This run uses the IHP SG13G2 PDK with a modified .lib file. The gates' delay, capacitance and power values were changed, so the results differ from those of the original IHP SG13G2. The other PDK files (.lef, .gds, wire RC) are unchanged.

**config.mk**
```make
export PLATFORM = ihp-sg13g2
export DESIGN_NAME = in_area_scheduler_flat
export DESIGN_NICKNAME = d
export VERILOG_FILES = /design/src/rtl/in_area_scheduler_if.sv /design/src/rtl/in_area_scheduler.sv /design/src/flat_wrapper.sv
export SDC_FILE = /design/constraint.sdc
export NUM_CORES = 1
export LEC_CHECK = 0
export BUFFER_PORTS_ARGS = -buffer_cell sg13g2_buf_4
export CAP_MARGIN = 15
export CORE_ASPECT_RATIO = 0.9
export CORE_MARGIN = 18
export CORE_UTILIZATION = 59
export CTS_CLUSTER_SIZE = 4
export DETAILED_ROUTE_END_ITERATION = 6
export LIB_FILES = /design/modified/sg13g2_stdcell_typ_1p20V_25C.lib
export PLACE_DENSITY = 0.89
export SLEW_MARGIN = 0
export SYNTH_ARGS = -nofsm -noshare
export SYNTH_HDL_FRONTEND = slang
export SYNTH_SLANG_ARGS = --single-unit
```
**constraint.sdc**
```tcl
create_clock -name clock -period 2.3 [get_ports clock]
set_input_delay 0.23 -clock clock [delete_from_list [all_inputs] [get_ports clock]]
set_output_delay 0.23 -clock clock [all_outputs]
set_load 0.01 [all_outputs]
```
**src/rtl/in_area_scheduler_if.sv**
```systemverilog
// Consumer-side handshake of in_area_scheduler: active-low data-available,
// ready-for-data, and the tagged classification result.
interface in_area_scheduler_if;
   logic dav_;
   logic rfd;
   logic z;
   logic src;

   modport master (output dav_, output z, output src, input rfd);
   modport slave  (input dav_, input z, input src, output rfd);
endinterface

```
**src/rtl/in_area_scheduler.sv**
```systemverilog
// Two ADC channels sharing one |x|+|y| area classifier; each channel keeps one
// buffered sample, and buffered samples are granted round-robin to a dav_/rfd consumer.
module in_area_scheduler (
   input  logic       clock,
   input  logic       reset,
   output logic       soc_a,
   input  logic       eoc_a,
   input  logic [7:0] xa,
   input  logic [7:0] ya,
   output logic       soc_b,
   input  logic       eoc_b,
   input  logic [7:0] xb,
   input  logic [7:0] yb,
   in_area_scheduler_if.master bus,
   output logic [7:0] hits_a,
   output logic [7:0] hits_b
);
   typedef enum logic [1:0] {CH_START, CH_WAIT, CH_READY} ch_state_t;
   typedef enum logic [1:0] {OUT_IDLE, OUT_DAV, OUT_ACK} out_state_t;

   ch_state_t       ch_q [2];
   ch_state_t       ch_d [2];
   logic [1:0]      soc_q, soc_d;
   logic [1:0][7:0] bx_q, bx_d, by_q, by_d;
   logic [1:0][7:0] hits_q, hits_d;
   out_state_t      out_q, out_d;
   logic            dav_q, dav_d;
   logic            z_q, z_d;
   logic            src_q, src_d;
   logic            last_q, last_d;

   logic [1:0]      eoc_in;
   logic [1:0][7:0] x_in, y_in;
   logic [1:0]      ready;
   logic            grant, gsel, z_new;

   function automatic logic classify(input logic [7:0] x, input logic [7:0] y);
      logic [7:0] ax;
      logic [7:0] ay;
      logic [8:0] s;
      ax = x[7] ? 8'(~x + 8'd1) : x;
      ay = y[7] ? 8'(~y + 8'd1) : y;
      s  = {1'b0, ax} + {1'b0, ay};
      return (s >= 9'd32) && (s <= 9'd64);
   endfunction

   assign eoc_in = {eoc_b, eoc_a};
   assign x_in   = {xb, xa};
   assign y_in   = {yb, ya};

   // Only channels already READY before this edge compete; on contention the
   // channel that was not served last wins.
   always_comb begin
      ready = 2'b00;
      for (int i = 0; i < 2; i++) ready[i] = (ch_q[i] == CH_READY);
      grant = (out_q == OUT_IDLE) && bus.rfd && (ready != 2'b00);
      gsel  = (ready == 2'b11) ? ~last_q : ready[1];
      z_new = classify(bx_q[gsel], by_q[gsel]);
   end

   always_comb begin
      for (int i = 0; i < 2; i++) begin
         ch_d[i]   = ch_q[i];
         soc_d[i]  = 1'b0;
         bx_d[i]   = bx_q[i];
         by_d[i]   = by_q[i];
         hits_d[i] = hits_q[i];
         case (ch_q[i])
            CH_START: begin
               soc_d[i] = 1'b1;
               // soc must have been seen high before a low eoc counts as acknowledge
               if (soc_q[i] && !eoc_in[i]) begin
                  ch_d[i]  = CH_WAIT;
                  soc_d[i] = 1'b0;
               end
            end
            CH_WAIT: begin
               if (eoc_in[i]) begin
                  ch_d[i] = CH_READY;
                  bx_d[i] = x_in[i];
                  by_d[i] = y_in[i];
               end
            end
            CH_READY: begin
               if (grant && (gsel == 1'(i))) begin
                  ch_d[i]  = CH_START;
                  soc_d[i] = 1'b1;
                  if (z_new && (hits_q[i] != 8'hFF)) hits_d[i] = hits_q[i] + 8'd1;
               end
            end
            default: ch_d[i] = CH_START;
         endcase
      end
   end

   always_comb begin
      out_d  = out_q;
      dav_d  = dav_q;
      z_d    = z_q;
      src_d  = src_q;
      last_d = last_q;
      case (out_q)
         OUT_IDLE: begin
            dav_d = 1'b1;
            if (grant) begin
               z_d    = z_new;
               src_d  = gsel;
               last_d = gsel;
               dav_d  = 1'b0;
               out_d  = OUT_DAV;
            end
         end
         OUT_DAV: begin
            dav_d = 1'b0;
            if (!bus.rfd) begin
               dav_d = 1'b1;
               out_d = OUT_ACK;
            end
         end
         OUT_ACK: begin
            dav_d = 1'b1;
            if (bus.rfd) out_d = OUT_IDLE;
         end
         default: begin
            dav_d = 1'b1;
            out_d = OUT_IDLE;
         end
      endcase
   end

   always_ff @(posedge clock or posedge reset) begin
      if (reset) begin
         for (int i = 0; i < 2; i++) ch_q[i] <= CH_START;
         soc_q  <= '0;
         bx_q   <= '0;
         by_q   <= '0;
         hits_q <= '0;
         out_q  <= OUT_IDLE;
         dav_q  <= 1'b1;
         z_q    <= 1'b0;
         src_q  <= 1'b0;
         last_q <= 1'b1;
      end else begin
         for (int i = 0; i < 2; i++) ch_q[i] <= ch_d[i];
         soc_q  <= soc_d;
         bx_q   <= bx_d;
         by_q   <= by_d;
         hits_q <= hits_d;
         out_q  <= out_d;
         dav_q  <= dav_d;
         z_q    <= z_d;
         src_q  <= src_d;
         last_q <= last_d;
      end
   end

   assign soc_a    = soc_q[0];
   assign soc_b    = soc_q[1];
   assign hits_a   = hits_q[0];
   assign hits_b   = hits_q[1];
   assign bus.dav_ = dav_q;
   assign bus.z    = z_q;
   assign bus.src  = src_q;
endmodule
```
**src/flat_wrapper.sv**
```systemverilog
// flat-port wrapper written by rule: the top's interface ports become plain ports
module in_area_scheduler_flat 
  (clock, reset, soc_a, eoc_a, xa, ya, soc_b, eoc_b, xb, yb, hits_a, hits_b, bus_dav_, bus_z, bus_src, bus_rfd);
  in_area_scheduler_if bus_i ();
  input  logic clock;
  input  logic reset;
  output logic soc_a;
  input  logic eoc_a;
  input  logic [7:0] xa;
  input  logic [7:0] ya;
  output logic soc_b;
  input  logic eoc_b;
  input  logic [7:0] xb;
  input  logic [7:0] yb;
  output logic [7:0] hits_a;
  output logic [7:0] hits_b;
  output wire logic [$bits(bus_i.dav_)-1:0] bus_dav_;
  output wire logic [$bits(bus_i.z)-1:0] bus_z;
  output wire logic [$bits(bus_i.src)-1:0] bus_src;
  input wire logic [$bits(bus_i.rfd)-1:0] bus_rfd;
  assign bus_dav_ = bus_i.dav_;
  assign bus_z = bus_i.z;
  assign bus_src = bus_i.src;
  assign bus_i.rfd = bus_rfd;
  in_area_scheduler u_core (.clock(clock), .reset(reset), .soc_a(soc_a), .eoc_a(eoc_a), .xa(xa), .ya(ya), .soc_b(soc_b), .eoc_b(eoc_b), .xb(xb), .yb(yb), .bus(bus_i), .hits_a(hits_a), .hits_b(hits_b));
endmodule
```
**ihp-sg13g2_excerpts/config.mk**
```make
# Excerpt of ihp-sg13g2/config.mk
# The design's config.mk overrides what is set with ?=.
export DONT_USE_CELLS += \
sg13g2_lgcp_1 \
sg13g2_sighold \
sg13g2_slgcp_1 \
sg13g2_dfrbp_2
export MIN_ROUTING_LAYER    ?= Metal2
export MAX_ROUTING_LAYER    ?= Metal5
```
**ihp-sg13g2_excerpts/tech.lef**
```lef
# Excerpt of ihp-sg13g2/lef/sg13g2_tech.lef
LAYER Metal1
  TYPE ROUTING ;
  DIRECTION HORIZONTAL ;
  PITCH 0.42 ;
  WIDTH 0.16 ;
END Metal1
LAYER Metal2
  TYPE ROUTING ;
  DIRECTION VERTICAL ;
  PITCH 0.48 ;
  WIDTH 0.20 ;
END Metal2
LAYER Metal3
  TYPE ROUTING ;
  DIRECTION HORIZONTAL ;
  PITCH 0.42 ;
  WIDTH 0.20 ;
END Metal3
LAYER Metal4
  TYPE ROUTING ;
  DIRECTION VERTICAL ;
  PITCH 0.48 ;
  WIDTH 0.20 ;
END Metal4
LAYER Metal5
  TYPE ROUTING ;
  DIRECTION HORIZONTAL ;
  PITCH 0.42 ;
  WIDTH 0.20 ;
END Metal5
# Excerpt of ihp-sg13g2/lef/sg13g2_stdcell.lef
SITE CoreSite
  CLASS CORE ;
  SIZE 0.48 BY 3.78 ;
END CoreSite
```
**ihp-sg13g2_excerpts/setRC.tcl**
```tcl
# Excerpt of ihp-sg13g2/setRC.tcl
# kohm/um and pF/um, for estimates until the routed wires are extracted.
set_layer_rc -layer Metal2 -resistance 2.53519E-03 -capacitance 1.69121E-04
set_layer_rc -layer Metal3 -resistance 1.54329E-03 -capacitance 1.82832E-04
set_layer_rc -layer Metal4 -resistance 6.31424E-04 -capacitance 1.66454E-04
set_layer_rc -layer Metal5 -resistance 6.84051E-04 -capacitance 8.57431E-05
set_wire_rc -signal -resistance 2.07259E-03 -capacitance 1.73072E-04
set_wire_rc -clock -resistance 2.48603E-03 -capacitance 1.44812E-04
```
**ihp-sg13g2_excerpts/modified/cells.lib**
```liberty
/* Modified .lib (not the original IHP SG13G2 values) */
/* An excerpt, not the whole library; the values are the modified ones that the flow read. Cells:
   for some kinds of gate, the type with the most total area after synthesis of the first run. Some
   cells of the worst setup path after layout of the first run are included. Some of that path's
   arcs have their delay table, with only the index points near the path's slews and loads. Of an
   arc's conditions, only those that set its delay on the path are kept. Further tables are
   examples, with their first few index points only. Everything else is left out. */
/* /design/modified/sg13g2_stdcell_typ_1p20V_25C.lib (modified) */
library (sg13g2_stdcell_typ_1p20V_25C) {
  delay_model : table_lookup;
  capacitive_load_unit (1,pf);
  leakage_power_unit : "1pW";
  time_unit : "1ns";
  voltage_unit : "1V";
  nom_voltage : 1.2;
  power_lut_template (POWER_7x7ds1) {
    variable_1 : input_transition_time;
    variable_2 : total_output_net_capacitance;
  }
  lu_table_template (TIMING_DELAY_7x7ds1) {
    variable_1 : input_net_transition;
    variable_2 : total_output_net_capacitance;
  }
  power_lut_template (passive_POWER_7x1ds1) {
    variable_1 : input_transition_time;
  }
  cell (sg13g2_a21oi_1) {
    area : 9.072;
    cell_leakage_power : 115.622;
    pin (Y) {
      direction : "output";
      function : "!((A1*A2)+B1)";
      max_capacitance : 0.3;
    }
    pin (A1) {
      direction : "input";
      capacitance : 0.00367698;
    }
    pin (A2) {
      direction : "input";
      capacitance : 0.00372038;
    }
    pin (B1) {
      direction : "input";
      capacitance : 0.00351151;
    }
  }
  cell (sg13g2_a221oi_1) {
    area : 14.5152;
    pin (Y) {
      direction : "output";
      function : "!((A1*A2)+(B1*B2)+C1)";
      max_capacitance : 0.3;
      timing () {
        related_pin : "C1";
        timing_sense : negative_unate;
        timing_type : combinational;
        when : "(!A1 * !A2 * B1 * !B2)";
        cell_fall (TIMING_DELAY_7x7ds1) {
          index_1 ("0.0966, 0.174");
          index_2 ("0.001, 0.0234");
          values ( \
            "0.0497437, 0.12201", \
            "0.0631552, 0.156764" \
          );
        }
      }
    }
    pin (A1) {
      direction : "input";
      capacitance : 0.00361919;
    }
    pin (A2) {
      direction : "input";
      capacitance : 0.00366301;
    }
    pin (B1) {
      direction : "input";
      capacitance : 0.00356793;
    }
    pin (B2) {
      direction : "input";
      capacitance : 0.00368512;
    }
    pin (C1) {
      direction : "input";
      capacitance : 0.0034842;
    }
  }
  cell (sg13g2_and2_1) {
    area : 9.072;
    cell_leakage_power : 250.45;
    pin (X) {
      direction : "output";
      function : "(A*B)";
      max_capacitance : 0.3;
      timing () {
        related_pin : "A";
        timing_sense : positive_unate;
        timing_type : combinational;
        cell_rise (TIMING_DELAY_7x7ds1) {
          index_1 ("0.0186, 0.0966, 0.174");
          index_2 ("0.001, 0.0234, 0.039");
          values ( \
            "0.0391155, 0.0796984, 0.105483", \
            "0.0581074, 0.0992645, 0.125004", \
            "0.0705705, 0.112215, 0.138088" \
          );
        }
      }
    }
    pin (A) {
      direction : "input";
      capacitance : 0.00294937;
    }
    pin (B) {
      direction : "input";
      capacitance : 0.0029419;
    }
  }
  cell (sg13g2_buf_2) {
    area : 9.072;
    pin (X) {
      direction : "output";
      function : "A";
      max_capacitance : 0.6;
      timing () {
        related_pin : "A";
        timing_sense : positive_unate;
        timing_type : combinational;
        cell_fall (TIMING_DELAY_7x7ds1) {
          index_1 ("0.0186, 0.0966, 0.174, 0.3294");
          index_2 ("0.001, 0.0468, 0.078");
          values ( \
            "0.0378496, 0.0759922, 0.0977777", \
            "0.0603438, 0.0992924, 0.121131", \
            "0.0751328, 0.115262, 0.137195", \
            "0.0959971, 0.139077, 0.160974" \
          );
        }
      }
    }
    pin (A) {
      direction : "input";
      capacitance : 0.003536;
    }
  }
  cell (sg13g2_buf_8) {
    area : 23.5872;
    cell_leakage_power : 1253.77;
    pin (X) {
      direction : "output";
      function : "A";
      max_capacitance : 2.4;
    }
    pin (A) {
      direction : "input";
      capacitance : 0.0115638;
    }
  }
  cell (sg13g2_dfrbpq_1) {
    area : 48.9888;
    cell_leakage_power : 791.3;
    pin (Q) {
      direction : "output";
      function : "IQ";
      max_capacitance : 0.3;
      timing () {
        related_pin : "CLK";
        timing_sense : non_unate;
        timing_type : rising_edge;
        cell_fall (TIMING_DELAY_7x7ds1) {
          index_1 ("0.0186, 0.0966");
          index_2 ("0.001, 0.0234");
          values ( \
            "0.126514, 0.171477", \
            "0.157353, 0.202419" \
          );
        }
      }
    }
    pin (CLK) {
      direction : "input";
      capacitance : 0.00271429;
      internal_power () {
        rise_power (passive_POWER_7x1ds1) {
          index_1 ("0.0186, 0.0966");
          values ( \
            "0.00596527, 0.00575667" \
          );
        }
      }
    }
    pin (D) {
      direction : "input";
      capacitance : 0.00139123;
    }
    pin (RESET_B) {
      direction : "input";
      capacitance : 0.00498493;
    }
    ff (IQ,IQN) {
      clear : "RESET_B'";
      clocked_on : "CLK";
      next_state : "D";
    }
  }
  cell (sg13g2_inv_1) {
    area : 5.4432;
    cell_leakage_power : 64.8933;
    pin (Y) {
      direction : "output";
      function : "!(A)";
      max_capacitance : 0.3;
      timing () {
        related_pin : "A";
        timing_sense : negative_unate;
        timing_type : combinational;
        cell_rise (TIMING_DELAY_7x7ds1) {
          index_1 ("0.0186, 0.0966, 0.174");
          index_2 ("0.001, 0.0234");
          values ( \
            "0.0213873, 0.0882928", \
            "0.0414267, 0.132474", \
            "0.0514377, 0.167471" \
          );
        }
      }
    }
    pin (A) {
      direction : "input";
      capacitance : 0.00389973;
    }
  }
  cell (sg13g2_mux2_1) {
    area : 18.144;
    cell_leakage_power : 480.361;
    pin (X) {
      direction : "output";
      function : "(!S*A0)+(S*A1)";
      max_capacitance : 0.3;
      timing () {
        related_pin : "S";
        timing_sense : negative_unate;
        timing_type : combinational;
        when : "(A0 * !A1)";
        cell_fall (TIMING_DELAY_7x7ds1) {
          index_1 ("0.0186, 0.0966, 0.174");
          index_2 ("0.001, 0.0234");
          values ( \
            "0.130291, 0.192403", \
            "0.161672, 0.223717", \
            "0.18167, 0.243604" \
          );
        }
      }
      internal_power () {
        related_pin : "S";
        rise_power (POWER_7x7ds1) {
          index_1 ("0.0186, 0.0966, 0.174");
          index_2 ("0.001, 0.0234");
          values ( \
            "0.008986, 0.0093628", \
            "0.00889558, 0.00925326", \
            "0.00886469, 0.00915228" \
          );
        }
      }
    }
    pin (A0) {
      direction : "input";
      capacitance : 0.00291958;
    }
    pin (A1) {
      direction : "input";
      capacitance : 0.00302884;
    }
    pin (S) {
      direction : "input";
      capacitance : 0.00530283;
    }
  }
  cell (sg13g2_nand2_1) {
    area : 7.2576;
    pin (Y) {
      direction : "output";
      function : "!(A*B)";
      max_capacitance : 0.3;
      timing () {
        related_pin : "A";
        timing_sense : negative_unate;
        timing_type : combinational;
        cell_rise (TIMING_DELAY_7x7ds1) {
          index_1 ("0.0186, 0.0966");
          index_2 ("0.001, 0.0234");
          values ( \
            "0.0193103, 0.0738313", \
            "0.0371498, 0.110086" \
          );
        }
      }
    }
    pin (A) {
      direction : "input";
      capacitance : 0.00398258;
    }
    pin (B) {
      direction : "input";
      capacitance : 0.00410981;
    }
  }
  cell (sg13g2_nand2b_1) {
    area : 9.072;
    cell_leakage_power : 246.947;
    pin (Y) {
      direction : "output";
      function : "!(!A_N*B)";
      max_capacitance : 0.3;
    }
    pin (A_N) {
      direction : "input";
      capacitance : 0.00309421;
    }
    pin (B) {
      direction : "input";
      capacitance : 0.00417501;
    }
  }
  cell (sg13g2_nor2b_1) {
    area : 9.072;
    cell_leakage_power : 125.048;
    pin (Y) {
      direction : "output";
      function : "!(A+!B_N)";
      max_capacitance : 0.3;
      timing () {
        related_pin : "A";
        timing_sense : negative_unate;
        timing_type : combinational;
        cell_rise (TIMING_DELAY_7x7ds1) {
          index_1 ("0.0186, 0.0966, 0.174");
          index_2 ("0.001, 0.0234");
          values ( \
            "0.032143, 0.15296", \
            "0.0530112, 0.185058", \
            "0.0642608, 0.21549" \
          );
        }
      }
    }
    pin (A) {
      direction : "input";
      capacitance : 0.00324506;
    }
    pin (B_N) {
      direction : "input";
      capacitance : 0.00251518;
    }
  }
  cell (sg13g2_o21ai_1) {
    area : 9.072;
    cell_leakage_power : 179.829;
    pin (Y) {
      direction : "output";
      function : "!((A1+A2)*B1)";
      max_capacitance : 0.3;
      timing () {
        related_pin : "B1";
        timing_sense : negative_unate;
        timing_type : combinational;
        when : "(!A1 * A2)";
        cell_rise (TIMING_DELAY_7x7ds1) {
          index_1 ("0.0186, 0.0966");
          index_2 ("0.0234, 0.039");
          values ( \
            "0.0737427, 0.110867", \
            "0.104552, 0.142484" \
          );
        }
      }
    }
    pin (A1) {
      direction : "input";
      capacitance : 0.00411329;
    }
    pin (A2) {
      direction : "input";
      capacitance : 0.00407553;
    }
    pin (B1) {
      direction : "input";
      capacitance : 0.00391575;
    }
  }
  cell (sg13g2_or3_1) {
    area : 12.7008;
    cell_leakage_power : 197.515;
    pin (X) {
      direction : "output";
      function : "(A+B+C)";
      max_capacitance : 0.3;
      timing () {
        related_pin : "A";
        timing_sense : positive_unate;
        timing_type : combinational;
        cell_fall (TIMING_DELAY_7x7ds1) {
          index_1 ("0.0186, 0.0966, 0.174");
          index_2 ("0.001, 0.0234");
          values ( \
            "0.146262, 0.2287", \
            "0.17597, 0.258579", \
            "0.19671, 0.28062" \
          );
        }
      }
    }
    pin (A) {
      direction : "input";
      capacitance : 0.00308713;
    }
    pin (B) {
      direction : "input";
      capacitance : 0.00300788;
    }
    pin (C) {
      direction : "input";
      capacitance : 0.00285967;
    }
  }
  cell (sg13g2_xnor2_1) {
    area : 14.5152;
    cell_leakage_power : 272.674;
    pin (Y) {
      direction : "output";
      function : "!(A^B)";
      max_capacitance : 0.3;
      timing () {
        related_pin : "A";
        timing_sense : non_unate;
        timing_type : combinational;
        cell_rise (TIMING_DELAY_7x7ds1) {
          index_1 ("0.0186, 0.0966");
          index_2 ("0.001, 0.0234, 0.039");
          values ( \
            "0.0315497, 0.108121, 0.160281", \
            "0.0475239, 0.126778, 0.17915" \
          );
        }
      }
      internal_power () {
        related_pin : "B";
        rise_power (POWER_7x7ds1) {
          index_1 ("0.0186, 0.0966");
          index_2 ("0.001, 0.0234");
          values ( \
            "0.00660237, 0.00657493", \
            "0.0063225, 0.00645335" \
          );
        }
      }
    }
    pin (A) {
      direction : "input";
      capacitance : 0.0059591;
    }
    pin (B) {
      direction : "input";
      capacitance : 0.00539361;
    }
  }
}
```
# results with the modified .lib
After elaboration in Yosys (flattened, before gate mapping):

Cells that the tools add are included.

* $add $sub $neg: 5
* reductions and logical operators: 23
* equality and inequality tests: 18
* bitwise operators: 4
* order comparisons: 3
* multiplexer cells: 28

Operators with widths (number)
* 8-bit two-way mux: 6
* 8-bit by 1-bit adder with 8-bit output, second input constant: 4
* 2-bit two-way mux: 9
* 2-bit case mux with 3 select lines: 3
* 8-bit != test, second input constant: 2
* 8-bit inverter: 2
* 3-bit AND reduction: 5
* 2-bit != test, second input constant: 6
* 8-bit by 8-bit adder with 9-bit output: 1
* 9-bit by 6-bit >= comparator with 1-bit output, second input constant: 1
* 9-bit by 7-bit less-or-equal comparator with 1-bit output, second input constant: 1
* 1-bit logical AND: 9
* 2-bit == test, second input constant: 4
* 1-bit two-way mux: 7
* 2-bit by 1-bit == test with 1-bit output, second input constant: 3
* 2-bit zero test: 3
* 2-bit by 1-bit != test with 1-bit output, second input constant: 3
* 1-bit case mux with 2 select lines: 3
* 2-bit AND reduction: 3
* 1-bit zero test: 2
* 1-bit by 2-bit < comparator with 1-bit output, second input constant: 1
* 1-bit inverter: 2
* 2-bit nonzero test: 1

* logic and storage cells: 95
* register bits: 60
* output and inout port bits: 21
* bits of input ports: 37

Longest topological paths before layout:

Gate-level depths: netlist of the first run.

* depth after elaboration: 13
* depth in mapped cells: 16

Worst setup path after synthesis of the first run:

OpenSTA, ideal clock, no wires.

* path kind: register to register
* start: register u_core.ch_q[2] (netlist name)
* end: register u_core.hits_q, in the netlist u_core.hits_b[3]
* clock period less this slack: 1.690 ns
* library setup time: 0.097 ns
* path buffers: 2
* stages on the path, launching flop included: 14
* data arrival time: 1.593 ns
* setup slack: 0.610 ns
* data required time: 2.203 ns
* cells stage by stage: dfrbpq_1 > nand2b_1 > o21ai_1 > buf_4 > mux2_2 > a221oi_1 > o21ai_1 > a221oi_1 > or4_1 > nand3_1 > buf_4 > a21oi_2 > nand4_1 > xnor2_1

* word-level cells in the longest chain between the ends: 13
* elaborated cells on any way between the ends: 22
* those cells by class: add/sub (3); order compare (2); eq/ne (2); mux (7); bitwise (2); reduce/logical (6)

Ends and longest elaborated chain
* start: declaration: line in_area_scheduler.sv:21 `ch_state_t ch_q [2];`
* 2-bit == test *: line in_area_scheduler.sv:55 `for (int i = 0; i < 2; i++) ready[i] = (ch_q[i] == CH_READY);`
* 2-bit == test: line in_area_scheduler.sv:57 `gsel = (ready == 2'b11) ? ~last_q : ready[1];`
* 1-bit two-way mux: line in_area_scheduler.sv:57
* 8-bit two-way mux (not written as such) (2 in series): line in_area_scheduler.sv:58 `z_new = classify(bx_q[gsel], by_q[gsel]);`
* 8-bit inverter, on equally long branches: line in_area_scheduler.sv:41, in_area_scheduler.sv:42
* 8-bit by 1-bit adder with 8-bit output, on equally long branches: line in_area_scheduler.sv:41, in_area_scheduler.sv:42
* 8-bit two-way mux, on equally long branches: line in_area_scheduler.sv:41, in_area_scheduler.sv:42
* 8-bit by 8-bit adder with 9-bit output: line in_area_scheduler.sv:43 `s = {1'b0, ax} + {1'b0, ay};`
* 9-bit by 6-bit >= comparator with 1-bit output / 9-bit by 7-bit less-or-equal comparator with 1-bit output (equally long branches): line in_area_scheduler.sv:44 `return (s >= 9'd32) && (s <= 9'd64);`
* 1-bit logical AND: line in_area_scheduler.sv:44
* 1-bit logical AND: line in_area_scheduler.sv:88 `if (z_new && (hits_q[i] != 8'hFF)) hits_d[i] = hits_q[i] + 8'd1;`
* 3-bit AND reduction (no source line) *
* end signal: assignment: line in_area_scheduler.sv:148 `hits_q <= hits_d;`
* end: declaration: line in_area_scheduler.sv:25 `logic [1:0][7:0] hits_q, hits_d;`

Every way passes the cells marked *; elsewhere a longest branch is shown, timed or not. The select of a mux whose other input is x is not followed.
A chain may end at the register's enable or synchronous reset.

Worst setup path in the final report of the first run:

* start: register u_core.bx_q[0] (netlist name)
* end: register u_core.hits_q, in the netlist u_core.hits_b[6]

* word-level cells in the longest chain between the ends: 10
* elaborated cells on any way between the ends: 11
* those cells by class: add/sub (2); order compare (2); mux (3); bitwise (1); reduce/logical (3)

Ends and longest elaborated chain
* start: declaration: line in_area_scheduler.sv:24 `logic [1:0][7:0] bx_q, bx_d, by_q, by_d;`
* start signal: assignment: line in_area_scheduler.sv:135 `bx_q <= '0;`
* start signal: assignment: line in_area_scheduler.sv:146 `bx_q <= bx_d;`
* 8-bit two-way mux (not written as such) * (2 in series): line in_area_scheduler.sv:58
* 8-bit inverter: line in_area_scheduler.sv:41 `ax = x[7] ? 8'(~x + 8'd1) : x;`
* 8-bit by 1-bit adder with 8-bit output: line in_area_scheduler.sv:41
* 8-bit two-way mux *: line in_area_scheduler.sv:41
* 8-bit by 8-bit adder with 9-bit output *: line in_area_scheduler.sv:43
* 9-bit by 6-bit >= comparator with 1-bit output / 9-bit by 7-bit less-or-equal comparator with 1-bit output (equally long branches): line in_area_scheduler.sv:44
* 1-bit logical AND *: line in_area_scheduler.sv:44
* 1-bit logical AND *: line in_area_scheduler.sv:88
* 3-bit AND reduction (no source line) *

Marks and branches as above.

Cells and area after synthesis of the first run, for the excerpt's cell types:

Instances and area
* dfrbpq_1: number 60, area 2939.3 µm²
* mux2_1: number 44, area 798.3 µm²
* xnor2_1: number 32, area 464.5 µm²
* o21ai_1: number 26, area 235.9 µm²
* buf_8: number 9, area 212.3 µm²
* nand2b_1: number 23, area 208.7 µm²
* a21oi_1: number 21, area 190.5 µm²
* nand2_1: number 25, area 181.4 µm²
* nor2b_1: number 18, area 163.3 µm²
* a221oi_1: number 10, area 145.2 µm²
* or3_1: number 8, area 101.6 µm²
* and2_1: number 11, area 99.8 µm²
* buf_2: number 6, area 54.4 µm²
* inv_1: number 8, area 43.5 µm²
* types not in the excerpt (19): number 123, area 1299.0 µm²
* total: number 424, area 7137.8 µm²

Worst setup path after layout of the first run, arc by arc:

Extracted parasitics: loads include the wires, and delays are computed at the effective capacitance, not at the whole load.

* path kind: register to register
* clock arrival at the launching flip-flop: 0.2226 ns

Arcs
* dfrbpq_1: timing arc CLK -> Q, edges rise -> fall, input wire delay 0.0000 ns, input transition 0.0180 ns, fanout 2, load capacitance 0.0083 pF, cell delay 0.1410 ns, output arrival 0.3635 ns
* buf_1: timing arc A -> X, edges fall -> fall, input wire delay 0.0000 ns, input transition 0.0282 ns, fanout 8, load capacitance 0.0396 pF, cell delay 0.0915 ns, output arrival 0.4551 ns
* or3_1: timing arc A -> X, edges fall -> fall, input wire delay 0.0004 ns, input transition 0.0789 ns, fanout 1, load capacitance 0.0056 pF, cell delay 0.1861 ns, output arrival 0.6416 ns
* a221oi_1: timing arc B2 -> Y, edges fall -> rise, input wire delay 0.0000 ns, input transition 0.0450 ns, fanout 2, load capacitance 0.0188 pF, cell delay 0.2736 ns, output arrival 0.9153 ns
* mux2_2: timing arc A1 -> X, edges rise -> rise, input wire delay 0.0005 ns, input transition 0.2881 ns, fanout 4, load capacitance 0.0228 pF, cell delay 0.2045 ns, output arrival 1.1204 ns
* a221oi_1: timing arc A1 -> Y, edges rise -> fall, input wire delay 0.0003 ns, input transition 0.0689 ns, fanout 1, load capacitance 0.0076 pF, cell delay 0.1044 ns, output arrival 1.2250 ns
* o21ai_1: timing arc B1 -> Y, edges fall -> rise, input wire delay 0.0001 ns, input transition 0.0938 ns, fanout 5, load capacitance 0.0246 pF, cell delay 0.1062 ns, output arrival 1.3314 ns
* a221oi_1: timing arc A2 -> Y, edges rise -> fall, input wire delay 0.0002 ns, input transition 0.1898 ns, fanout 1, load capacitance 0.0052 pF, cell delay 0.1358 ns, output arrival 1.4674 ns
* or4_1: timing arc A -> X, edges fall -> fall, input wire delay 0.0000 ns, input transition 0.0946 ns, fanout 2, load capacitance 0.0126 pF, cell delay 0.2823 ns, output arrival 1.7498 ns
* a21oi_1: timing arc A1 -> Y, edges fall -> rise, input wire delay 0.0001 ns, input transition 0.0790 ns, fanout 1, load capacitance 0.0087 pF, cell delay 0.1125 ns, output arrival 1.8625 ns
* a221oi_1: timing arc C1 -> Y, edges rise -> fall, input wire delay 0.0002 ns, input transition 0.0992 ns, fanout 1, load capacitance 0.0058 pF, cell delay 0.0660 ns, output arrival 1.9286 ns
* buf_2: timing arc A -> X, edges fall -> fall, input wire delay 0.0001 ns, input transition 0.0993 ns, fanout 4, load capacitance 0.0242 pF, cell delay 0.0802 ns, output arrival 2.0089 ns
* buf_2: timing arc A -> X, edges fall -> fall, input wire delay 0.0006 ns, input transition 0.0313 ns, fanout 7, load capacitance 0.0350 pF, cell delay 0.0696 ns, output arrival 2.0791 ns
* nand2_1: timing arc A -> Y, edges fall -> rise, input wire delay 0.0005 ns, input transition 0.0408 ns, fanout 1, load capacitance 0.0070 pF, cell delay 0.0405 ns, output arrival 2.1201 ns
* mux2_1: timing arc S -> X, edges rise -> fall, input wire delay 0.0001 ns, input transition 0.0473 ns, fanout 1, load capacitance 0.0017 pF, cell delay 0.1438 ns, output arrival 2.2639 ns

* data arrival time: 2.2639 ns
* data required time: 2.4200 ns
* setup slack: 0.1560 ns

# results with the modified .lib
==> metrics.txt, run 1 <==
DP Wirelength between 10000 and 15000 um; violated checks max-fanout violations; mux cell area share after synthesis 12.30%; Die Y 140.3 um; Initial Util approximately 60%; Avg Inst Size Synth roughly 17 um^2; most common cell after layout, fill and taps aside dfrbpq_1; Clock Latency Late Sink 0.22 ns; Reg2Reg Depth 14; Mapped Nets approximately 460; worst hold path stage count 2; Reg2Reg Setup Slack 0.16 ns; Setup Fix Bufs, Post-CTS 0; 1st-pass router iterations 5; synthesized area 0.007138 mm^2; Hold Path End u_core.out_q[1]; tap cells 0; Root Buffer buf_4; Synth-to-Final Area Change 17.08%; Core Area between 0.01 and 0.015 mm^2; DIE WIDTH 151.9 um; Num CTS Buffers 17; Setup violations, final 0; std cell rows 27; Tot GR Track Use 8.804%; antenna violations before repair 0; simple logic cell fraction of the synthesized area between 20% and 30%; RSZ-0062 raised after global routing false; final net count approximately 550; DR vias ~3500; max_cap viols 0; PortBufs 57; Num Clock Sinks 60; Crit path required time around 2.4 ns; max_slew headroom a little under nine tenths; Die ar. roughly 0.021 mm^2; min-delay src bus_rfd; R2R Path Start u_core.bx_q[0]; final worst-path cycle share between 90% and 100%; number of distinct library cells after synthesis 33; Setup Skew 0.008230 ns; Metal4 WL ~840 um; Reg clk slew, reported paths roughly 0.02 ns; largest family of logic cells by synthesized area simple AND/OR/NAND/NOR gates; clock buffer depth 2; Fin Setup TNS 0 ns; grt ovf 0; max-fanout violation count 1; register bit count reported by yosys 60; Crit. End Element flop; final wirelength 13490 um; reg-to-reg endpoint u_core.hits_b[6]; routed wire length per instance roughly 26 um; yosys warns 1; largest net degree at the start of global routing 17; crit path DAT between 2 and 2.5 ns; hold_buf cts 0; share of cells above drive strength 1 17.79%; initial drt markers around 340; endpoints failing hold 0; Resize count post-CTS 0; Mapped Cells 424; drt via density about 6.7; ys flop type dfrbpq_1; H-Tree Depth 4; CTS tree built; Top Ports 58; worst-path fanout max 8; most frequent cells in the layout dfrbpq_1 (60), buf_4 (59), mux2_1 (44), buf_1 (41), xnor2_1 (32); Compound-Gate Fraction of Synth Area approximately 9.3%; Setup crit start kind flop; vias in the first global route around 3400; FMAX ~0.47 GHz; status finished, violations left; critical path type reg2reg; wire length on Metal2 around 7000 um; Seq/Total Area, Yosys around two fifths; Final ANT Viol Nets 0; DR WL Metal3 approximately 5500 um; Final Max Slew Viols 0; global-route wire length before repair 21570 um; post-synthesis xor/xnor area fraction under 10%; drt drc 0; Placer Congestion approximately 0.52; worst hold path class in2reg; # diodes 0; min cycle time layout around 2.1 ns; Slew @ Worst Pin between 0.3 and 0.4 ns
[worst max path at each step]
stage	endpoint	startpoint	slack, ns	cells after the start
6_report	u_core.hits_b[6]	u_core.bx_q[0]	0.16	14
3_3_place_gp	u_core.hits_b[3]	u_core.ch_q[2]	0.22	11
4_1_cts	u_core.hits_a[3]	u_core.ch_q[2]	0.02	11
3_5_place_dp	u_core.hits_a[3]	u_core.ch_q[2]	0.06	11
5_1_grt	u_core.hits_b[6]	u_core.bx_q[0]	0.0001	14
2_1_floorplan	u_core.hits_b[3]	u_core.ch_q[2]	0.61	13
[worst max-delay path: stages, from the launching register on]
cell      delay (ns)
dfrbpq_1        0.14
buf_1           0.09
or3_1           0.19
a221oi_1        0.27
mux2_2          0.20
a221oi_1        0.10
o21ai_1         0.11
a221oi_1        0.14
or4_1           0.28
a21oi_1         0.11
a221oi_1        0.07
buf_2           0.08
buf_2           0.07
nand2_1         0.04
mux2_1          0.14
[cell families after synthesis]
kind of cell	Yosys count
buffers and inverters	38
and+or+nand+nor	173
DFF	60
xor gates and xnor gates	41
muxes	48
AOI/OAI and AO/OA	64
[through the flow]
stage / instances / hold slack [ns] / setup slack, ns / area, um^2 / utilization, %
2_1_floorplan: 424 / 0.2217 / 0.6104 / 7138 / -
3_3_place_gp: 484 / 0.2177 / 0.2228 / 7824 / 66.27
3_5_place_dp: 484 / 0.2223 / 0.05709 / 7824 / 66.27
4_1_cts: 505 / 0.09794 / 0.02039 / 8245 / 69.83
5_1_grt: 517 / 0.09792 / 0.00009592 / 8357 / 70.79
6_report: 517 / 0.1110 / 0.1560 / 8357 / 70.79
[flip-flops by register name, indices dropped and copies added, names as in the netlist]
| name | cells |
|---|---|
| u_core.bus.src | 1 |
| u_core.bx_q | 16 |
| u_core.out_q | 2 |
| u_core.by_q | 16 |
| u_core.soc_q | 2 |
| u_core.bus.z | 1 |
| u_core.hits_b | 8 |
| u_core.bus.dav_ | 1 |
| u_core.hits_a | 8 |
| u_core.last_q | 1 |
| u_core.ch_q | 4 |
[area by class of cell]
cell class	count	area, um^2
clock buffer	21	420.9
fill	526	3449
inverter	8	43.55
multi-input combinational	326	3765
sequential	60	2939
timing repair buffer	102	1188
[per-layer routing]
| metal | share of wire, % | track usage, % | up-vias |
|---|---|---|---|
| Metal5 | 1.1 | 0.2300 | - |
| Metal4 | 6.2 | 0.08757 | 14 |
| Metal3 | 41 | 13.20 | 163 |
| Metal2 | 52 | 23.01 | 1583 |
| Metal1 | - | - | 1711 |
[synthesized netlist by cell type, types with 8 or more instances]
cell / number / area (um^2)
nand3_1: 18 / 163.3
nand2b_1: 23 / 208.7
nand2_1: 25 / 181.4
nor2_1: 18 / 130.6
or2_1: 8 / 72.58
dfrbpq_1: 60 / 2939
o21ai_1: 26 / 235.9
mux2_1: 44 / 798.3
a21oi_1: 21 / 190.5
xor2_1: 9 / 130.6
and2_1: 11 / 99.79
or3_1: 8 / 101.6
nor2b_1: 18 / 163.3
a221oi_1: 10 / 145.2
nor3_1: 13 / 117.9
xnor2_1: 32 / 464.5
buf_1: 13 / 94.35
nand4_1: 8 / 87.09
buf_8: 9 / 212.3
inv_1: 8 / 43.55
Power of run 1 is left out: the tool's default activity adds up to more than one toggle a clock period on the data nets, which glitch-free logic cannot reach.
==> run 2: changes to the inputs <==
--- a/config.mk
+++ b/config.mk
@@ -9,11 +9,11 @@
 export CAP_MARGIN = 15
 export CORE_ASPECT_RATIO = 0.9
 export CORE_MARGIN = 18
-export CORE_UTILIZATION = 59
+export CORE_UTILIZATION = 53
 export CTS_CLUSTER_SIZE = 4
 export DETAILED_ROUTE_END_ITERATION = 6
 export LIB_FILES = /design/modified/sg13g2_stdcell_typ_1p20V_25C.lib
-export PLACE_DENSITY = 0.89
+export PLACE_DENSITY = 0.84
 export SLEW_MARGIN = 0
 export SYNTH_ARGS = -nofsm -noshare
 export SYNTH_HDL_FRONTEND = slang
==> constraint.sdc (replaced) <==
create_clock -name clock -period 1.7 [get_ports clock]
set_input_delay 0.17 -clock clock [delete_from_list [all_inputs] [get_ports clock]]
set_output_delay 0.17 -clock clock [all_outputs]
set_load 0.01 [all_outputs]
# results with the modified .lib
==> metrics.txt, run 2 (synthesis results as in run 1) <==
share of cells above drive strength 1 ~25%; Setup Skew slightly above 0.005 ns; Die ar. 0.02313 mm^2; H-Tree Depth 4; Top Ports 58; min cycle time layout ~1.8 ns; Final Max Slew Viols 0; biggest regs u_core.bx_q x16, u_core.by_q x16; crit path from u_core.by_q[3]; Fin Setup TNS -1.052 ns; drt drc 0; worst-path fanout max 5; max_slew headroom a little over four fifths; Final ANT Viol Nets 0; worst hold path stage count 2; Worst setup endpoint u_core.hits_a[3]; Initial Util about 55%; max-fanout violation count 1; Slew @ Worst Pin roughly 0.38 ns; DP Wirelength 11260 um; crit path DAT 1.92 ns; Final Cell Area 0.009272 mm^2; setup ws final -0.09336 ns; Reg2Reg Depth 15; R2R Path Start u_core.by_q[3]; DR vias around 3800; global-route wire length before repair 23700 um; Core Area between 0.01 and 0.015 mm^2; Reg2Reg Setup Slack -0.09 ns; routed wire length per instance approximately 24 um; Filler cells around 530; FMAX between 0.5 and 0.6 GHz; CTS tree built; min-delay src bus_rfd; Num CTS Buffers 17; Synth-to-Final Area Change 29.89%; Clock Latency Late Sink about 0.22 ns; worst hold path class in2reg; vias in the first global route 3696; antenna violations before repair 0; status finished, violations left; clock buffer depth 2; Placement Cell Area approximately 0.0085 mm^2; Root Buffer buf_4; final wirelength 14870 um; Die Y 146.1 um; endpoints failing hold 0; Reg clk slew, reported paths 0.02 ns; most frequent cells in the layout buf_1 (107), buf_4 (61), dfrbpq_1 (53), mux2_1 (41), buf_2 (34); Tot GR Track Use around 9.0%; DIE WIDTH 158.3 um; Setup crit start kind flop; final worst-path cycle share 105.5%; initial drt markers around 310; hold_buf cts 0; Placer Congestion 0.4690; Num Clock Sinks 60; # diodes 0; 1st-pass router iterations 4; tap cells 0; Setup violations, final 17; max_cap viols 0; final net count 650; most common cell after layout, fill and taps aside buf_1; largest net degree at the start of global routing 17; Crit. End Element flop; std cell rows 28; violated checks max-fanout violations, negative setup slack; Crit path required time approximately 1.8 ns; critical path type reg2reg; RSZ-0062 raised after global routing true; PortBufs between 50 and 60; reg-to-reg endpoint u_core.hits_a[3]; grt ovf 0; drt via density 6.190
run 2: cell count changes in the layout (fill, tap and decap cells not counted), sizes merged:
cell	previous run	this run
buf	123	221
run 2: routing by layer:
layer / track usage [%] / wire length [um] / vias to the layer above
Metal5: 0 / 2 / -
Metal4: 0 / 908 / 2
Metal3: 13.59 / 6058 / 174
Metal1: - / - / 1912
Metal2: 23.12 / 7898 / 1719
run 2: repair_timing:
action,4_1_cts,5_1_grt
endpoints found under the setup margin,16,17
gates resized for setup,14,25
pin swaps,19,28
setup buffers,14,13
run 2: how the worst min path moves through the flow:
stage,end,slack (ns)
detailed placement,u_core.hits_b[3],0.22
finish,u_core.out_q[1],0.04
global placement,u_core.hits_b[3],0.22
global route,u_core.out_q[1],0.02
CTS,u_core.out_q[1],0.03
floorplan,u_core.out_q[1],0.22
run 2: metrics by stage:
step	instances	hold WS [ns]	setup slack, ns	util, %
after global placement	567	0.2180	-0.02316	65.86
after detailed placement	567	0.2190	-0.07508	65.86
after global routing	615	0.02291	-0.1886	71.85
after floorplan	424	0.2172	0.01037	-
after CTS	602	0.02650	-0.02605	70.51
final	615	0.04272	-0.09336	71.85
run 2: worst max-delay path, stage by stage (launching register included):
cell and delay, ns:
dfrbpq_1 0.17, nor2b_1 0.12, a221oi_1 0.10, buf_2 0.07, mux2_2 0.13, a221oi_1 0.16, o21ai_1 0.08, buf_1 0.06
a221oi_1 0.14, or4_1 0.17, nand3_1 0.08, buf_2 0.08, a21oi_2 0.11, buf_1 0.06, nand4_1 0.11, xnor2_1 0.07
run 2: area by class of cell:
class | count | area [um^2] | share of cell area (%)
clock buffers | 21 | 420.9 | 4.540
flip-flops and latches | 60 | 2952 | 31.84
multi-input cells | 326 | 3857 | 41.60
repair buffers | 200 | 1998 | 21.55
inverters | 8 | 43.55 | 0.4697
Power of run 2 is left out for the same reason.
==> run 3: changes to the inputs <==
--- a/config.mk
+++ b/config.mk
@@ -9,11 +9,11 @@
 export CAP_MARGIN = 15
 export CORE_ASPECT_RATIO = 0.9
 export CORE_MARGIN = 18
-export CORE_UTILIZATION = 53
+export CORE_UTILIZATION = 25
 export CTS_CLUSTER_SIZE = 4
 export DETAILED_ROUTE_END_ITERATION = 6
 export LIB_FILES = /design/modified/sg13g2_stdcell_typ_1p20V_25C.lib
-export PLACE_DENSITY = 0.84
+export PLACE_DENSITY = 0.48
 export SLEW_MARGIN = 0
 export SYNTH_ARGS = -nofsm -noshare
 export SYNTH_HDL_FRONTEND = slang
# results with the modified .lib
==> metrics.txt, run 3 (synthesis results as in run 1) <==
Crit path required time about 1.8 ns; clock buffer depth 2; CTS tree built; Placement Cell Area around 0.0085 mm^2; critical path type reg2reg; min cycle time layout around 1.8 ns; endpoints failing hold 0; std cell rows 42; DR vias ~3500; drt drc 0; antenna violations before repair 0; share of cells above drive strength 1 19.77%; status finished, violations left; Metal2 Use GR 11.21%; tap cells 0; Root Buffer buf_8; max_slew headroom between 80 and 90%; Final Hold Slack around 0.067 ns; Inst Count DP approximately 570; vias in the first global route approximately 3800; Reg clk slew, reported paths around 0.020 ns; FMAX ~0.54 GHz; largest net degree at the start of global routing 17; initial drt markers around 140; RSZ-0062 raised after global routing true; setup ws final -0.1470 ns; Synth-to-Final Area Change 32.92%; Crit. End Element flop; max-fanout violation count 1; grt ovf 0; Num CTS Buffers 17; Filler cells between 1500 and 2000; Setup violations, final 17; PortBufs 57; most common cell after layout, fill and taps aside buf_1; Final Max Slew Viols 0; routed wire length per instance around 24 um; Slew @ Worst Pin roughly 0.32 ns; Setup Skew just over 0.01 ns; Metal4 Track Usage GR 0%; global route hottest layer Metal2; Initial Util 25.32%; non-filler instance count after layout around 600; biggest regs u_core.bx_q x16, u_core.by_q x16; worst hold path class in2reg; worst-path fanout max 6; Num Clock Sinks 60; final wirelength about 15000 um; Clock Latency Late Sink 0.20 ns; Core Area between 0.02 and 0.03 mm^2; violated checks max-fanout violations, negative setup slack; DIE WIDTH roughly 210 um; drt via density ~5.8; Final Cell Area 0.009488 mm^2; final worst-path cycle share 108.6%; final net count approximately 640; Die Y roughly 200 um; Die ar. roughly 0.042 mm^2; DP Wirelength about 12000 um; Setup crit start kind flop; Tot GR Track Use 4.893%; # diodes 0; Final ANT Viol Nets 0; crit path DAT roughly 2.0 ns; Top Ports 58; most frequent cells in the layout buf_1 (111), buf_4 (59), dfrbpq_1 (59), mux2_1 (44), xnor2_1 (32); 1st-pass router iterations 4; H-Tree Depth 4; Layout Utilization between 30% and 40%; Metal3 Track Usage GR between 8 and 9%; global-route wire length before repair ~24000 um; Placer Congestion roughly 0.47; max_cap viols 0
==> run 3: cell types whose count changed in the layout (fill, tap and decap cells not counted), moves of 4 or more <==
cell	before	now
buf_2	34	22
a21oi_2	8	4
nor2_1	14	18
dfrbpq_2	7	1
a21oi_1	16	20
nor2_2	4	0
nor2b_1	14	18
dfrbpq_1	53	59
nor2b_2	6	2
buf_8	19	5
buf_16	0	16
buf_1	107	111
==> run 3: through the flow <==
step | setup TNS, ns | setup WS, ns
floorplan | 0 | 0.01037
global placement | -1.844 | -0.1507
detailed placement | -2.405 | -0.1902
CTS | -1.537 | -0.1247
global route | -4.395 | -0.2878
finish | -1.739 | -0.1470
==> run 3: layout make-up <==
cell class | instances | area [um^2] | share of cell area [%]
inverter | 8 | 43.55 | 0.4590
multi-input combinational | 326 | 3798 | 40.03
clock buffer | 21 | 778.4 | 8.204
sequential | 60 | 2941 | 31.00
timing repair buffer | 192 | 1927 | 20.31
==> run 3: path summary, 6_finish.rpt <==
path | endpoint | slack (ns) | depth (start not counted) | start
worst min-delay path | u_core.out_q[1] | 0.07 | 2 | bus_rfd
worst max register to register | u_core.hits_b[6] | -0.15 | 17 | u_core.ch_q[2]
worst min register to register | u_core.hits_b[1] | 0.22 | 1 | u_core.hits_b[1]
worst max-delay path | u_core.hits_b[6] | -0.15 | 17 | u_core.ch_q[2]
min in group asynchronous | u_core.hits_a[2] | 0.32 | 2 | reset
max in group asynchronous | u_core.by_q[11] | 1.00 | 5 | reset
==> run 3: repair_timing <==
| action | CTS | global route |
|---|---|---|
| setup buffers | 7 | 8 |
| pin swaps | 13 | 10 |
| endpoints found under the setup margin | 17 | 17 |
| hold buffers | 0 | 0 |
| gates resized for setup | 7 | 11 |
==> run 3: worst max-delay path: stages, from the launching register on <==
cell      delay, ns
dfrbpq_1       0.14
nand2b_2       0.10
o21ai_1        0.09
buf_2          0.08
buf_1          0.05
buf_2          0.07
mux2_2         0.18
buf_1          0.06
and2_1         0.05
o21ai_1        0.11
a221oi_1       0.11
or4_1          0.28
a21oi_2        0.08
a221oi_1       0.05
buf_2          0.10
buf_2          0.05
nand2_2        0.02
mux2_1         0.14
==> run 3: metal layers <==
layer	part of all wire (%)	wire, um	vias up
Metal5	0	0	-
Metal4	1.8	269	0
Metal3	47	6999	42
Metal2	51	7508	1583
Metal1	-	-	1895
Power of run 3 is left out for the same reason.
